### src/rtl/alu_exec_seq_if.sv
// alu_exec_seq_if
// Bundles the operation handshake, decoder link and result handshake of the
// ALU sequencer.
//   in_valid/in_ready        operation offer / accept
//   in_opcode, in_a, in_b    operation code and operands
//   dec_opcode, dec_enable   registered opcode out, one-hot unit enable back
//   out_valid/out_ready      result offer / accept
//   out_result, out_err      result and illegal-operation flag
//   busy                     sequencer not idle
// slave is the sequencer side; master is the producer/consumer/decoder side.
interface alu_exec_seq_if #(
   parameter int WIDTH = 32
);
   logic             in_valid;
   logic             in_ready;
   logic [3:0]       in_opcode;
   logic [WIDTH-1:0] in_a;
   logic [WIDTH-1:0] in_b;
   logic [3:0]       dec_opcode;
   logic [6:0]       dec_enable;
   logic             out_valid;
   logic             out_ready;
   logic [WIDTH-1:0] out_result;
   logic             out_err;
   logic             busy;

   modport slave (
      input  in_valid, in_opcode, in_a, in_b, dec_enable, out_ready,
      output in_ready, dec_opcode, out_valid, out_result, out_err, busy
   );

   modport master (
      output in_valid, in_opcode, in_a, in_b, dec_enable, out_ready,
      input  in_ready, dec_opcode, out_valid, out_result, out_err, busy
   );
endinterface

### src/rtl/alu_exec_seq.sv
// alu_exec_seq
// Sequencing front end for the ALU datapath. Takes one operation at a time,
// registers it, lets the external decoder pick the unit, executes logic and
// add/sub/compare in one cycle and shifts one bit per cycle, then holds the
// result until the consumer accepts it.
// Ports:
//   clk    clock, rising edge
//   rst_n  synchronous active-low reset
//   bus    alu_exec_seq_if.slave (see interface file for signal list)
//
// state   | meaning
// --------+-------------------------------------------------------------
// S_IDLE  | waiting for an operation, in_ready high
// S_EXEC  | decoder enable sampled, single-cycle ops resolved, shift set up
// S_SHIFT | one shift step per cycle until the count runs out
// S_DONE  | result offered on out_valid until out_ready
module alu_exec_seq #(
   parameter int WIDTH = 32
) (
   input logic            clk,
   input logic            rst_n,
   alu_exec_seq_if.slave  bus
);
   localparam int SHW = $clog2(WIDTH);

   typedef enum logic [1:0] {S_IDLE, S_EXEC, S_SHIFT, S_DONE} state_e;
   typedef enum logic [1:0] {K_SLL, K_SRL, K_SRA} kind_e;

   state_e           state_q, state_d;
   logic [3:0]       opc_q, opc_d;
   logic [WIDTH-1:0] a_q, a_d;
   logic [WIDTH-1:0] b_q, b_d;
   logic [WIDTH-1:0] sh_q, sh_d;
   logic [SHW-1:0]   cnt_q, cnt_d;
   kind_e            kind_q, kind_d;
   logic [WIDTH-1:0] res_q, res_d;
   logic             err_q, err_d;
   logic [WIDTH-1:0] sh_next;

   // Arithmetic right shift keeps the MSB in place, so replicating the
   // current MSB is the same as filling with the original a[WIDTH-1].
   always_comb begin
      sh_next = sh_q;
      case (kind_q)
         K_SLL:   sh_next = {sh_q[WIDTH-2:0], 1'b0};
         K_SRL:   sh_next = {1'b0, sh_q[WIDTH-1:1]};
         default: sh_next = {sh_q[WIDTH-1], sh_q[WIDTH-1:1]};
      endcase
   end

   always_comb begin
      state_d = state_q;
      opc_d   = opc_q;
      a_d     = a_q;
      b_d     = b_q;
      sh_d    = sh_q;
      cnt_d   = cnt_q;
      kind_d  = kind_q;
      res_d   = res_q;
      err_d   = err_q;
      case (state_q)
         S_IDLE: begin
            if (bus.in_valid) begin
               opc_d   = bus.in_opcode;
               a_d     = bus.in_a;
               b_d     = bus.in_b;
               state_d = S_EXEC;
            end
         end
         S_EXEC: begin
            state_d = S_DONE;
            if (!$onehot(bus.dec_enable)) begin
               res_d = '0;
               err_d = 1'b1;
            end else if (bus.dec_enable[0]) begin
               res_d = a_q & b_q;
               err_d = 1'b0;
            end else if (bus.dec_enable[1]) begin
               res_d = a_q | b_q;
               err_d = 1'b0;
            end else if (bus.dec_enable[2]) begin
               res_d = a_q ^ b_q;
               err_d = 1'b0;
            end else if (bus.dec_enable[3]) begin
               err_d = 1'b0;
               case (opc_q)
                  4'b0011: res_d = a_q + b_q;
                  4'b0100: res_d = a_q - b_q;
                  4'b0101: res_d = {{(WIDTH-1){1'b0}}, ($signed(a_q) < $signed(b_q))};
                  4'b0110: res_d = {{(WIDTH-1){1'b0}}, (a_q < b_q)};
                  default: begin
                     // addsub unit enabled for an opcode it cannot execute
                     res_d = '0;
                     err_d = 1'b1;
                  end
               endcase
            end else begin
               sh_d  = a_q;
               cnt_d = b_q[SHW-1:0];
               if (bus.dec_enable[4])      kind_d = K_SLL;
               else if (bus.dec_enable[5]) kind_d = K_SRL;
               else                        kind_d = K_SRA;
               if (b_q[SHW-1:0] == '0) begin
                  res_d = a_q;
                  err_d = 1'b0;
               end else begin
                  state_d = S_SHIFT;
               end
            end
         end
         S_SHIFT: begin
            sh_d  = sh_next;
            cnt_d = cnt_q - 1'b1;
            if (cnt_q == SHW'(1)) begin
               res_d   = sh_next;
               err_d   = 1'b0;
               state_d = S_DONE;
            end
         end
         S_DONE: begin
            if (bus.out_ready) state_d = S_IDLE;
         end
         default: state_d = S_IDLE;
      endcase
   end

   always_ff @(posedge clk) begin
      if (!rst_n) begin
         state_q <= S_IDLE;
         opc_q   <= '0;
         a_q     <= '0;
         b_q     <= '0;
         sh_q    <= '0;
         cnt_q   <= '0;
         kind_q  <= K_SLL;
         res_q   <= '0;
         err_q   <= 1'b0;
      end else begin
         state_q <= state_d;
         opc_q   <= opc_d;
         a_q     <= a_d;
         b_q     <= b_d;
         sh_q    <= sh_d;
         cnt_q   <= cnt_d;
         kind_q  <= kind_d;
         res_q   <= res_d;
         err_q   <= err_d;
      end
   end

   assign bus.in_ready   = (state_q == S_IDLE) && rst_n;
   assign bus.busy       = (state_q != S_IDLE);
   assign bus.out_valid  = (state_q == S_DONE);
   assign bus.dec_opcode = opc_q;
   assign bus.out_result = res_q;
   assign bus.out_err    = err_q;
endmodule

### src/flat_wrapper.sv
// flat-port wrapper written by rule: the top's interface ports become plain ports
module alu_exec_seq_flat 
#(
   parameter int WIDTH = 32
)
  (clk, rst_n, bus_in_valid, bus_in_opcode, bus_in_a, bus_in_b, bus_dec_enable, bus_out_ready, bus_in_ready, bus_dec_opcode, bus_out_valid, bus_out_result, bus_out_err, bus_busy);
  alu_exec_seq_if #(.WIDTH(WIDTH)) bus_i ();
  input logic clk;
  input logic rst_n;
  input wire logic [$bits(bus_i.in_valid)-1:0] bus_in_valid;
  input wire logic [$bits(bus_i.in_opcode)-1:0] bus_in_opcode;
  input wire logic [$bits(bus_i.in_a)-1:0] bus_in_a;
  input wire logic [$bits(bus_i.in_b)-1:0] bus_in_b;
  input wire logic [$bits(bus_i.dec_enable)-1:0] bus_dec_enable;
  input wire logic [$bits(bus_i.out_ready)-1:0] bus_out_ready;
  output wire logic [$bits(bus_i.in_ready)-1:0] bus_in_ready;
  output wire logic [$bits(bus_i.dec_opcode)-1:0] bus_dec_opcode;
  output wire logic [$bits(bus_i.out_valid)-1:0] bus_out_valid;
  output wire logic [$bits(bus_i.out_result)-1:0] bus_out_result;
  output wire logic [$bits(bus_i.out_err)-1:0] bus_out_err;
  output wire logic [$bits(bus_i.busy)-1:0] bus_busy;
  assign bus_i.in_valid = bus_in_valid;
  assign bus_i.in_opcode = bus_in_opcode;
  assign bus_i.in_a = bus_in_a;
  assign bus_i.in_b = bus_in_b;
  assign bus_i.dec_enable = bus_dec_enable;
  assign bus_i.out_ready = bus_out_ready;
  assign bus_in_ready = bus_i.in_ready;
  assign bus_dec_opcode = bus_i.dec_opcode;
  assign bus_out_valid = bus_i.out_valid;
  assign bus_out_result = bus_i.out_result;
  assign bus_out_err = bus_i.out_err;
  assign bus_busy = bus_i.busy;
  alu_exec_seq #(.WIDTH(WIDTH)) u_core (.clk(clk), .rst_n(rst_n), .bus(bus_i));
endmodule
### config.mk
export PLATFORM = ihp-sg13g2
export DESIGN_NAME = alu_exec_seq_flat
export DESIGN_NICKNAME = d
export VERILOG_FILES = /design/src/rtl/alu_exec_seq_if.sv /design/src/rtl/alu_exec_seq.sv /design/src/flat_wrapper.sv
export SDC_FILE = /design/constraint.sdc
export NUM_CORES = 1
export LEC_CHECK = 0
export BUFFER_PORTS_ARGS = -buffer_cell sg13g2_buf_2
export CAP_MARGIN = 20
export CORE_AREA = 18 18 164 276
export DETAILED_ROUTE_END_ITERATION = 8
export DIE_AREA = 0 0 182 294
export PLACE_DENSITY = 0.8
export SYNTH_ARGS = -nofsm -noshare
export SYNTH_HDL_FRONTEND = slang
export SYNTH_SLANG_ARGS = --single-unit
### constraint.sdc
create_clock -name clk -period 6.4 [get_ports clk]
set_clock_uncertainty 0.05 [all_clocks]
set_input_delay 0.96 -clock clk [delete_from_list [all_inputs] [get_ports clk]]
set_output_delay 0.96 -clock clk [all_outputs]
set_load 0.01 [all_outputs]
==> results list, run 1 <==
* Largest net degree at the start of global routing: 17
* CTS Sinks: 142
- I/O Buffers: 118
- Post-CTS timing repair inserted 0 buffers for setup.
- # Taps: 0
- CTS Buffer Depth: 3
- Worst setup path category: flip-flop to flip-flop
- Summed over all cells, the static leakage comes to 887 nW.
- Total routing resource utilization after global routing: 13.5%
- The number of slew-limit violations in the final report is 0.
* Number of global-route vias before repair: 12453
- Destination of the worst register-to-register timing path: u_core.bus.out_result[30]
- Post-cts sizing count: 0
- For this run the aggregate overflow at the end of global routing stands at 0.
* Syn Inst Count: 1752
- Net count of the finished layout: 2098
- Placed wire-length estimate after detailed placement: 43100 µm
- Relative to the synthesized area, the layout overhead comes to 14.3%.
- The critical path ends at u_core.bus.out_result[30].
- In this run, synthesis produced a sequential element count of 142.
* Library cells used by synthesis: 33
- Maximum capacitance violations: 0
- Of all nets on the critical path, the largest fanout is 7.
- Horizontal die dimension: 182 µm
* Min Clock Period, post-route: 3.59 ns
- During I/O placement, the number of pins put on the boundary was 119.
* Area share of xor/xnor cells in the synthesized design: 2.84%
- The tree is rooted in a sg13g2_buf_8.
- At the end of routability-driven placement, the weighted congestion stood at 0.593.
* Timing startpoint of the critical path: u_core.a_q[1]
- Fraction of final layout cells with drive strength greater than 1: 8.42%
* Initial Utilization: 58.8%
* F_max: 278 MHz
- After detailed routing, the number of vias per cell comes to 6.63.
- The synthesized netlist devotes 23.6% of its cell area to simple gates.
- Setup slack, reg-to-reg: 2.81 ns
* Number of buffers created by CTS: 49
* Sequential-to-total area share from yosys stat: 31.7%
- Mapped cell area: 22000 µm²
- The tightest min-delay check is of the flip-flop to flip-flop type.
- The number of max-fanout violations in the final report was 1.
- Data on the critical path is required at its endpoint by 6.60 ns.
- Worst-margin pin slew: 0.568 ns
- The synthesized design spends more area on one cell type than any other, namely sg13g2_dfrbpq_1.
* Share of the synthesized area in the top cell type: 31.7%
* Number of levels in the clock H-tree: 5
* Pre-CTS worst setup slack: 2.89 ns
* Average wire length per cell after detail routing: 26.7 µm
- Share of synthesized area spent on multiplexers: 5.20%
- The run finished, with violations left.
* CP Launch Type: flip-flop
* Most frequently used flop master after synthesis: sg13g2_dfrbpq_1
- Startpoint of the worst-slack reg-to-reg timing path: u_core.a_q[1]
- For this run, design rule violations remaining after detail routing come to 0.
* Initial antenna violation count: 0
- Dividing the final minimum period by the clock period gives 56.2%.
- For this run, the number of Yosys warnings is 1.
- The synthesized netlist devotes 26.5% of its cell area to compound gates.
* Most common cell in the netlist: sg13g2_a21oi_1
* Post-detailed-routing wire length: 54300 µm
- Max_slew headroom: 77.3%
- Worst-path clk slew: 0.03 ns
* Capturing element type of the critical path: flip-flop
- The region available for standard cell placement spans 37400 µm².
- The commonest cells after synthesis are 251 x sg13g2_a21oi_1, 225 x sg13g2_nand2_1, 194 x sg13g2_o21ai_1.
- Antenna cells: 0
* Cell count of the worst reg-to-reg path: 18
* CTS Hold Buffers Added: 0
- Setup repair after global routing missed its margin: false
- Worst Setup Slack, final: 2.81 ns
* Count of final setup violators: 0
- Wire segments on Metal3 add up to 21600 µm in the final route.
* Worst-case vdd ir drop: 1390 µV
- Leading cell types by total area after synthesis: sg13g2_dfrbpq_1 32%, sg13g2_a21oi_1 10%, sg13g2_o21ai_1 8.0%, sg13g2_nand2_1 7.4%, sg13g2_buf_1 6.0%
- The detailed router put a total of 26200 µm of wire on Metal2.
* First-pass GRT wire length: 83400 µm
* Floorplan die area: 53500 µm²
- Metal4 routed WL: 6290 µm
* Final hold violations: 0
* Clock Latency Late Sink: 0.38 ns
- Failing checks: fanout limit
- At the worst endpoint, the arrival time is 3.79 ns.
- Final total negative setup slack: 0 ns
- A synthesized cell averages 12.5 µm².
- DR vias: 13459
* Die boundary height: 294 µm
- For this block, the initial DRC count from the detailed router was 1219.
* Power density over the cells: 115 nW/µm²
- Count of nets left with antenna violations after detail routing: 0
- Router iterations before antenna repair: 5
- Dominant combinational cell family by area after synthesis: compound AO/OA/AOI/OAI gates
- Row generation in the floorplan step produced 68 rows.
* CTS tree: done
==> cell type report <==
| type | count | area (µm²) |
|---|---|---|
| tie cells | 142 | 1030 |
| fillers | 1973 | 12300 |
| repair buffers | 299 | 2380 |
| inverters | 75 | 408 |
| multi-input cells | 1310 | 12800 |
| flip-flops and latches | 142 | 6960 |
| clock buffers | 49 | 1500 |
| clock inverters | 14 | 76.2 |
==> stage by stage <==
stage	cell area [µm²]	hold slack (ns)	cells	power [mW]	util (%)
after CTS	25100	0.248	2031	2.89	67.2
final	25100	0.246	2031	2.90	67.2
after global routing	25100	0.266	2031	3.00	67.2
after detailed placement	23500	0.240	1968	1.79	63.0
after global placement	23500	0.234	1968	1.78	63.0
after floorplan	23000	0.254	1893	1.68	-
==> flip-flops by register name, indices dropped and copies added, names as in the netlist <==
register               count
u_core.bus.dec_opcode      4
u_core.cnt_q               5
u_core.a_q                32
u_core.state_q             2
u_core.kind_q              2
u_core.b_q                32
u_core.sh_q               32
u_core.bus.out_result     32
u_core.bus.out_err         1
==> layer usage <==
layer   track usage (%)  part of all wire (%)  vias to the layer above
Metal4             1.95                    12                       32
Metal5                0                  0.33                        -
Metal3             18.7                    40                      869
Metal1                -                     -                     6587
Metal2             35.7                    48                     5971
==> logic make-up (layout without fill, tap and decap cells) <==
kind of cell / count (synthesis) / after routing
AOI/OAI and AO/OA: 583 / 583
xor gates and xnor gates: 43 / 43
buffers and inverters: 299 / 437
DFF: 142 / 142
muxes: 63 / 63
other: 1 / 142
and+or+nand+nor: 621 / 621
==> cell usage in the layout, fill, tap and decap left out, types with 7 or more instances in the layout <==
master / n
sg13g2_tiehi: 142
sg13g2_and2_1: 34
sg13g2_or4_1: 7
sg13g2_nand4_1: 11
sg13g2_a221oi_1: 61
sg13g2_dfrbpq_1: 142
sg13g2_o21ai_1: 194
sg13g2_buf_1: 181
sg13g2_a21o_1: 30
sg13g2_inv_1: 89
sg13g2_buf_2: 118
sg13g2_xor2_1: 16
sg13g2_nand2_1: 225
sg13g2_nor3_1: 29
sg13g2_nand3_1: 118
sg13g2_a21oi_1: 251
sg13g2_nand2b_1: 27
sg13g2_or2_1: 13
sg13g2_or3_1: 7
sg13g2_xnor2_1: 27
sg13g2_mux2_1: 63
sg13g2_nor2_1: 107
sg13g2_buf_16: 16
sg13g2_buf_8: 33
sg13g2_nor2b_1: 26
sg13g2_a22oi_1: 47
==> worst max-delay path, cell delays in order (launching register included) <==
cell	delay, ns
sg13g2_dfrbpq_1	0.19
sg13g2_buf_1	0.13
sg13g2_and2_1	0.13
sg13g2_a221oi_1	0.20
sg13g2_o21ai_1	0.13
sg13g2_a221oi_1	0.31
sg13g2_a221oi_1	0.17
sg13g2_a22oi_1	0.29
sg13g2_a221oi_1	0.18
sg13g2_or4_1	0.25
sg13g2_a221oi_1	0.33
sg13g2_or3_1	0.19
sg13g2_nand4_1	0.11
sg13g2_nand4_1	0.15
sg13g2_o21ai_1	0.12
sg13g2_a21o_1	0.18
sg13g2_a21oi_1	0.11
sg13g2_mux2_1	0.18
sg13g2_a21oi_1	0.08
==> worst min-delay path by stage <==
stage                       to  cells past startpoint  slack (ns)            start
6_report        u_core.b_q[17]                      2        0.25   u_core.b_q[17]
5_1_grt         u_core.b_q[17]                      2        0.27   u_core.b_q[17]
4_1_cts         u_core.b_q[17]                      2        0.25   u_core.b_q[17]
3_5_place_dp    u_core.b_q[17]                      2        0.24   u_core.b_q[17]
3_3_place_gp    u_core.b_q[17]                      2        0.23   u_core.b_q[17]
2_1_floorplan  u_core.cnt_q[1]                      2        0.25  u_core.cnt_q[1]
==> where the power goes <==
group / switching [mW] / internal [mW] / total (mW)
clock: 0.350 / 0.748 / 1.10
sequential: 0.0377 / 1.27 / 1.31
combinational: 0.310 / 0.178 / 0.487
Note: power is estimated with default switching activity, not from simulation.
==> inputs of run 2 (changes only) <==
- CORE_AREA: 18 18 164 276 -> 18 18 169 284
- DIE_AREA: 0 0 182 294 -> 0 0 187 302
- PLACE_DENSITY: 0.8 -> 0.79
- clock period: 6.4 -> 3 ns (I/O delays scaled with it)
==> results list, run 2 (synthesized netlist as in run 1, its figures left out) <==
* I/O pins: 119
* Failing checks: fanout limit, setup timing
- After floorplanning, the core was sized to cover 39900 µm².
* Worst setup path category: flip-flop to flip-flop
* Placed wire-length estimate after detailed placement: 47000 µm
- Initial antenna violation count: 0
- DRC violation count after routing: 0
* Number of placement rows: 70
- The flow ran to the end, but the final reports show violations.
- Measured on the finished design, the core utilization comes to 65.6%.
- Via/cell ratio: 6.65
* Net switching power: 1.52 mW
* Destination of the worst register-to-register timing path: u_core.bus.out_result[29]
* Sum of overflow across all layers after global routing: 0
- Most frequent standard cell in the layout excluding fill and tap cells: sg13g2_buf_1
- Worst-path cell with the longest stage delay: sg13g2_or4_1
- Ratio of final minimum period to clock period: 104%
* Number of inserted filler cells in the final layout: 2174
* Worst-path clk slew: 0.03 ns
- Hold Path Origin: bus_out_ready
* CTS Buffer Depth: 3
- The routed layout has 14314 vias.
- Clock network fraction of design power: 37.2%
* Placed cell areas: 24300 µm²
- For hold timing, the worst endpoint is u_core.state_q[1].
- Register share of total power: 44.5%
- Setup violations remaining at the end of the flow were counted as 7.
* Startpoint of the worst-slack reg-to-reg timing path: u_core.a_q[1]
- CTS Sinks: 142
- Gate power share: 18.3%
- In this run the tool buffered the top-level ports with 118 buffer cells.
- Required time worst endpoint: 3.20 ns
- For the pin with the worst max-slew slack, the measured transition is 0.583 ns.
* Iteration-0 DRC count of the detailed router: 1571
* Pins over their slew limit: 0
- For the worst setup path, the data arrival time is 3.30 ns.
* F_max: 322 MHz
* Fraction of final layout cells with drive strength greater than 1: 9.80%
- Weighted congestion at the end of routability-driven global placement: 0.567
- Across the VDD grid, the largest voltage drop is 8340 µV.
- The first global-routing pass estimated 89000 µm of wire.
- Once placement completed, the tool counted placed cells totaling 2067.
* Number of buffers created by CTS: 49
- Entering global routing, the biggest net connects 17 pins.
* Power density over the cells: 239 nW/µm²
- Footprint of the multi-input gates: 12900 µm²
- The finished layout holds 2153 standard cells, fillers aside.
* Hold/Removal Path Class: primary input to flip-flop
- Across every metal layer, demand over resource in global routing totals 13.6%.
* Layout Area Growth over Synthesis: 19.1%
- Setup slack, reg-to-reg: -0.11 ns
- Hold slack final: 0.175 ns
- The number of antenna diodes in the final layout is 0.
* Static leakage: 975 nW
- Across all setup checks in the final design, the least slack found is -0.107 ns.
* Post-detailed-routing wire length: 58700 µm
* Horizontal die dimension: 187 µm
- The number of max-fanout violations in the final report was 1.
- The cell that appears most often on the critical path is sg13g2_a221oi_1.
- Timing analysis after detailed placement gives a worst setup slack of -0.0743 ns.
- For this run, the post-layout net count is 2220.
- Clock Latency Late Sink: 0.38 ns
- The internal power of the cells totals 4.73 mW.
- After routing the design area is 26200 µm².
- On the critical path the largest part of the delay comes from compound AO/OA/AOI/OAI gates.
- The top cell types in the final layout, fill and taps aside, are 283 x sg13g2_buf_1, 245 x sg13g2_a21oi_1, 225 x sg13g2_nand2_1, 194 x sg13g2_o21ai_1, 142 x sg13g2_tiehi.
- Maximum capacitance violations: 0
* Max_slew headroom: 76.7%
- In this run the worst path has a maximum fanout of 4.
- The tree is rooted in a sg13g2_buf_8.
* Cell count of the worst reg-to-reg path: 23
- Together, buffers and inverters on the worst path number 6.
* Average wire length per cell after detail routing: 27.3 µm
* Sequence of cells on the critical path: or2_1 -> a221oi_1 -> buf_2 -> o21ai_1 -> a221oi_1 -> buf_2 -> a221oi_1 -> a22oi_1 -> buf_2 -> a221oi_1 -> or4_1 -> a221oi_1 -> buf_2 -> or3_1 -> nand4_1 -> nand4_1 -> buf_4 -> buf_1 -> a21oi_2 -> a21o_2 -> xnor2_1 -> a221oi_1 -> nor4_2
* Initial Utilization: 55.1%
* Final hold violations: 0
- The H-tree was split into 5 levels.
- In the final layout, flip-flops and latches occupy 6960 µm².
- Router iterations before antenna repair: 5
* Die boundary height: 302 µm
- Number of cells traversed by the worst hold path: 2
* Capturing element type of the critical path: flip-flop
- TritonCTS built the clock tree.
- For this run, the slowest stage of the critical path takes 0.23 ns.
- Floorplan die area: 56500 µm²
* Switching Share: 24.3%
* Min Clock Period, post-route: 3.11 ns
* # Taps: 0
- The number of global-route vias before repair came to 13137.
* Setup repair after global routing missed its margin: true
- CP Launch Type: flip-flop
- Count of nets left with antenna violations after detail routing: 0
-- run 2: cell types whose count changed in the layout (fill, tap and decap cells not counted), sizes merged --
cell  delta
buf    +122
-- run 2: metrics by stage --
step,total power [mW],setup TNS [ns]
final,6.26,-0.425
after global routing,6.48,-2.03
after CTS,6.22,-0.00847
after detailed placement,3.90,-0.199
after global placement,3.86,0
after floorplan,3.57,0
-- run 2: how the worst max path moves through the flow --
| stage | from | slack [ns] | endpoint | cells past startpoint |
|---|---|---|---|---|
| after floorplan | u_core.b_q[0] | 0.05 | u_core.bus.out_result[29] | 24 |
| after global routing | u_core.a_q[1] | -0.27 | u_core.bus.out_result[31] | 23 |
| after global placement | u_core.b_q[1] | 0.03 | u_core.bus.out_result[29] | 19 |
| final | u_core.a_q[1] | -0.11 | u_core.bus.out_result[29] | 23 |
| after detailed placement | u_core.a_q[1] | -0.07 | u_core.bus.out_result[29] | 19 |
| after CTS | u_core.a_q[1] | -0.006 | u_core.bus.out_result[30] | 22 |
-- run 2: layer usage --
metal	global-route usage [%]	wire (µm)
Metal4	2.19	7710
Metal5	0	123
Metal2	35.3	28100
Metal3	18.9	22800
-- run 2: repair_timing --
item	in CTS	in global routing
endpoints found under the setup margin	6	17
gates resized for setup	3	21
pin swaps	17	44
setup buffers	16	8
hold endpoints to repair	0	0
hold buffers	0	0
-- run 2: power groups by stage --
stage                     logic [mW]  clock network (mW)  registers (mW)
final                           1.15                2.32            2.78
after global routing            1.26                2.43            2.79
after CTS                       1.11                2.34            2.78
after detailed placement        1.09                   0            2.80
after global placement          1.06                   0            2.80
after floorplan                0.806                   0            2.77
-- run 2: area by class of cell --
class,count,area share (%)
Multi-Input combinational cell,1310,49.1
Sequential cell,142,26.6
Inverter,75,1.56
Clock buffer,49,5.75
Timing Repair Buffer,421,12.7
Clock inverter,14,0.291
Tie cell,142,3.94
-- run 2: worst register-to-register path, stage by stage, from the launching register on --
cell,delay (ns)
sg13g2_dfrbpq_2,0.19
sg13g2_or2_1,0.13
sg13g2_a221oi_1,0.15
sg13g2_buf_2,0.13
sg13g2_o21ai_1,0.08
sg13g2_a221oi_1,0.15
sg13g2_buf_2,0.13
sg13g2_a221oi_1,0.08
sg13g2_a22oi_1,0.12
sg13g2_buf_2,0.12
sg13g2_a221oi_1,0.11
sg13g2_or4_1,0.23
sg13g2_a221oi_1,0.16
sg13g2_buf_2,0.13
sg13g2_or3_1,0.08
sg13g2_nand4_1,0.11
sg13g2_nand4_1,0.08
sg13g2_buf_4,0.11
sg13g2_buf_1,0.08
sg13g2_a21oi_2,0.05
sg13g2_a21o_2,0.16
sg13g2_xnor2_1,0.10
sg13g2_a221oi_1,0.18
sg13g2_nor4_2,0.06
==> inputs of run 3 (changes only) <==
- CELL_PAD_IN_SITES_DETAIL_PLACEMENT: not set -> 1
- CELL_PAD_IN_SITES_GLOBAL_PLACEMENT: not set -> 1
- CORE_AREA: 18 18 169 284 -> 18 18 190 321
- DIE_AREA: 0 0 187 302 -> 0 0 208 339
- PLACE_DENSITY: 0.79 -> not set
- PLACE_DENSITY_LB_ADDON: not set -> 0.1
==> results list, run 3 (synthesized netlist as in run 1, its figures left out) <==
- Result of the run: finished with violations
- The final reports fail on fanout limit, setup timing.
* Total routing resource utilization after global routing: 12.8%
- Cell count of the worst reg-to-reg path: 22
- Via/cell ratio: 6.37
- DRC violation count after routing: 0
- Root buffer cell: sg13g2_buf_16
- After the flow finishes, the layout carries non-filler instances totaling 2213.
* Min Clock Period, post-route: 3.34 ns
- Post-detailed-routing wire length: 68400 µm
* Final hold violations: 0
- Number of cells traversed by the worst hold path: 2
- Number of buffers created by CTS: 49
* Most frequent standard cell in the layout excluding fill and tap cells: sg13g2_buf_1
- The floorplan step set the die height to 339 µm.
- The total overflow left after global routing is 0.
- In this run the tightest slew margin relative to its limit is 75.3%.
* Antenna cells: 0
- In this run, placement finished with an instance count of 2089.
- Worst-path clk slew: 0.02 ns
* Router iterations before antenna repair: 6
* Worst-margin pin slew: 0.619 ns
- Timing startpoint of the critical path: u_core.a_q[0]
- The final route contains 14097 vias.
- TritonCTS built the clock tree.
* # Taps: 0
* Iteration-0 DRC count of the detailed router: 1017
* CP bufs+invs: 5
- Pwr Total: 7.29 mW
* Required time worst endpoint: 3.11 ns
- The initial antenna violation count came to 0.
* Pre-CTS worst setup slack: -0.205 ns
* Average wire length per cell after detail routing: 30.9 µm
* Maximum net fanout on the critical path: 4
- CTS Buffer Depth: 3
- Timing would allow up to 299 MHz.
* Hold slack final: 0.242 ns
- The floorplan step defined a die boundary enclosing 70500 µm².
- The post-route netlist has 11.9% of its cells at a drive strength greater than 1.
* Count of nets left with antenna violations after detail routing: 0
* I/O pins: 119
- First-pass GRT wire length: 103000 µm
- The number of slew-limit violations in the final report came to 0.
- The total area inside the core boundary comes to 51200 µm².
- CP Launch Type: flip-flop
* Worst-case vdd ir drop: 4100 µV
- Sequence of cells on the critical path: and2_2 -> a221oi_1 -> buf_2 -> buf_1 -> o21ai_1 -> a221oi_1 -> a221oi_1 -> a22oi_1 -> buf_8 -> a221oi_1 -> or4_1 -> a221oi_1 -> buf_2 -> or3_1 -> nand4_1 -> nand4_1 -> o21ai_1 -> a21o_2 -> buf_1 -> o21ai_1 -> a21o_1 -> a221oi_1
- Once layout is done, the placed cells without fillers occupy 27500 µm².
* Static leakage: 1390 nW
- Total number of cells along the worst setup path: 22
- The H-tree generated during clock tree synthesis spans 5 levels.
* Weighted congestion at the end of routability-driven global placement: 0.485
* Number of global-route vias before repair: 13942
- The slowest stage of the critical path is the sg13g2_nand4_1 cell.
- Row generation in the floorplan step produced 79 rows.
* I/O Buffers: 118
- Placed wire-length estimate after detailed placement: 53400 µm
- The endpoint identified for the worst register-to-register timing path is u_core.bus.out_result[31].
* Number of inserted filler cells in the final layout: 3806
- Setup repair after global routing missed its margin: true
* Hold/Removal Path Class: primary input to flip-flop
- Setup violations remaining at the end of the flow were counted as 12.
* Worst setup path category: flip-flop to flip-flop
- Ratio of final minimum period to clock period: 111%
* Layout Area Growth over Synthesis: 25.4%
- Library cell appearing most often on the critical path: sg13g2_a221oi_1
- The cell family contributing the most delay on the critical path is compound AO/OA/AOI/OAI gates.
* Arr. time, crit path: 3.45 ns
- Critical path capture point: u_core.bus.out_result[31]
- Clock Latency Late Sink: 0.31 ns
- Power spread over the standard cell area amounts to 265 nW/µm².
- Across the run, the number of max-cap violations was 0.
- Horizontal die dimension: 208 µm
- The number of max-fanout violations in the final report is 1.
- After layout, the worst setup slack is -0.339 ns.
- In the layout the commonest cells are 307 x sg13g2_buf_1, 239 x sg13g2_a21oi_1, 223 x sg13g2_nand2_1, 194 x sg13g2_o21ai_1, 162 x sg13g2_buf_2.
- At the end of the flow, the number of nets in the layout was 2280.
- Entering global routing, the biggest net connects 17 pins.
- The startpoint identified for the worst register-to-register timing path is u_core.a_q[0].
- Cells fill 53.8% of the core in the end.
* Placed cell areas: 24500 µm²
- Initial Utilization: 42.9%
- Setup slack, reg-to-reg: -0.34 ns
- Final total negative setup slack: -2.18 ns
- CTS Sinks: 142
- Capturing element type of the critical path: flip-flop
- On the worst path, the slowest cell contributes a delay of 0.32 ns.
==> run 3: cell types whose count changed in the layout (fill, tap and decap cells not counted), moves of 6 or more <==
cell	previous run	this run
sg13g2_dfrbpq_2	2	9
sg13g2_buf_16	16	49
sg13g2_buf_8	34	8
sg13g2_buf_2	135	162
sg13g2_buf_1	283	307
sg13g2_a21oi_1	245	239
sg13g2_dfrbpq_1	140	133
sg13g2_a21oi_2	6	12
==> run 3: worst min-delay path by stage <==
stage / slack, ns / start / to
after floorplan: 0.25 / u_core.cnt_q[1] / u_core.cnt_q[1]
after global placement: 0.25 / u_core.bus.out_result[1] / u_core.bus.out_result[1]
after detailed placement: 0.26 / u_core.bus.out_result[1] / u_core.bus.out_result[1]
after CTS: 0.21 / bus_out_ready / u_core.state_q[1]
after global routing: 0.18 / bus_in_a[20] / u_core.a_q[20]
final: 0.24 / bus_out_ready / u_core.state_q[1]
==> run 3: worst register-to-register path: stages, from the launching register on <==
cell             delay (ns)
sg13g2_dfrbpq_2        0.18
sg13g2_and2_2          0.11
sg13g2_a221oi_1        0.07
sg13g2_buf_2           0.11
sg13g2_buf_1           0.07
sg13g2_o21ai_1         0.11
sg13g2_a221oi_1        0.14
sg13g2_a221oi_1        0.20
sg13g2_a22oi_1         0.19
sg13g2_buf_8           0.12
sg13g2_a221oi_1        0.19
sg13g2_or4_1           0.15
sg13g2_a221oi_1        0.08
sg13g2_buf_2           0.13
sg13g2_or3_1           0.16
sg13g2_nand4_1         0.05
sg13g2_nand4_1         0.32
sg13g2_o21ai_1         0.20
sg13g2_a21o_2          0.18
sg13g2_buf_1           0.09
sg13g2_o21ai_1         0.07
sg13g2_a21o_1          0.11
sg13g2_a221oi_1        0.12
==> run 3: power breakdown <==
group          internal, mW  switching, mW  total (mW)
combinational         0.458          0.759        1.22
clock                  2.38          0.904        3.28
sequential             2.72         0.0663        2.79
total                  5.56           1.73        7.29
==> run 3: timing repair <==
action | in CTS | in global routing
resized for setup | 18 | 41
hold buffers | 0 | 0
setup buffers | 56 | 28
pin swaps | 43 | 75
setup endpoints to repair | 10 | 25
==> run 3: per-layer routing <==
layer	vias up	wire [µm]	global-route usage (%)
Metal5	-	18	0
Metal4	3	4150	0.891
Metal3	518	27300	18.3
Metal2	6617	36900	33.3
Metal1	6959	-	-
==> run 3: cell type report <==
type / instances / area [µm²] / share of cell area (%)
repair buffers: 481 / 3940 / 14.3
multi-input cells: 1310 / 12900 / 46.8
clock buffers: 49 / 2220 / 8.07
tie cells: 142 / 1030 / 3.74
flip-flops and latches: 142 / 6970 / 25.3
clock inverters: 14 / 76.2 / 0.277
inverters: 75 / 408 / 1.48
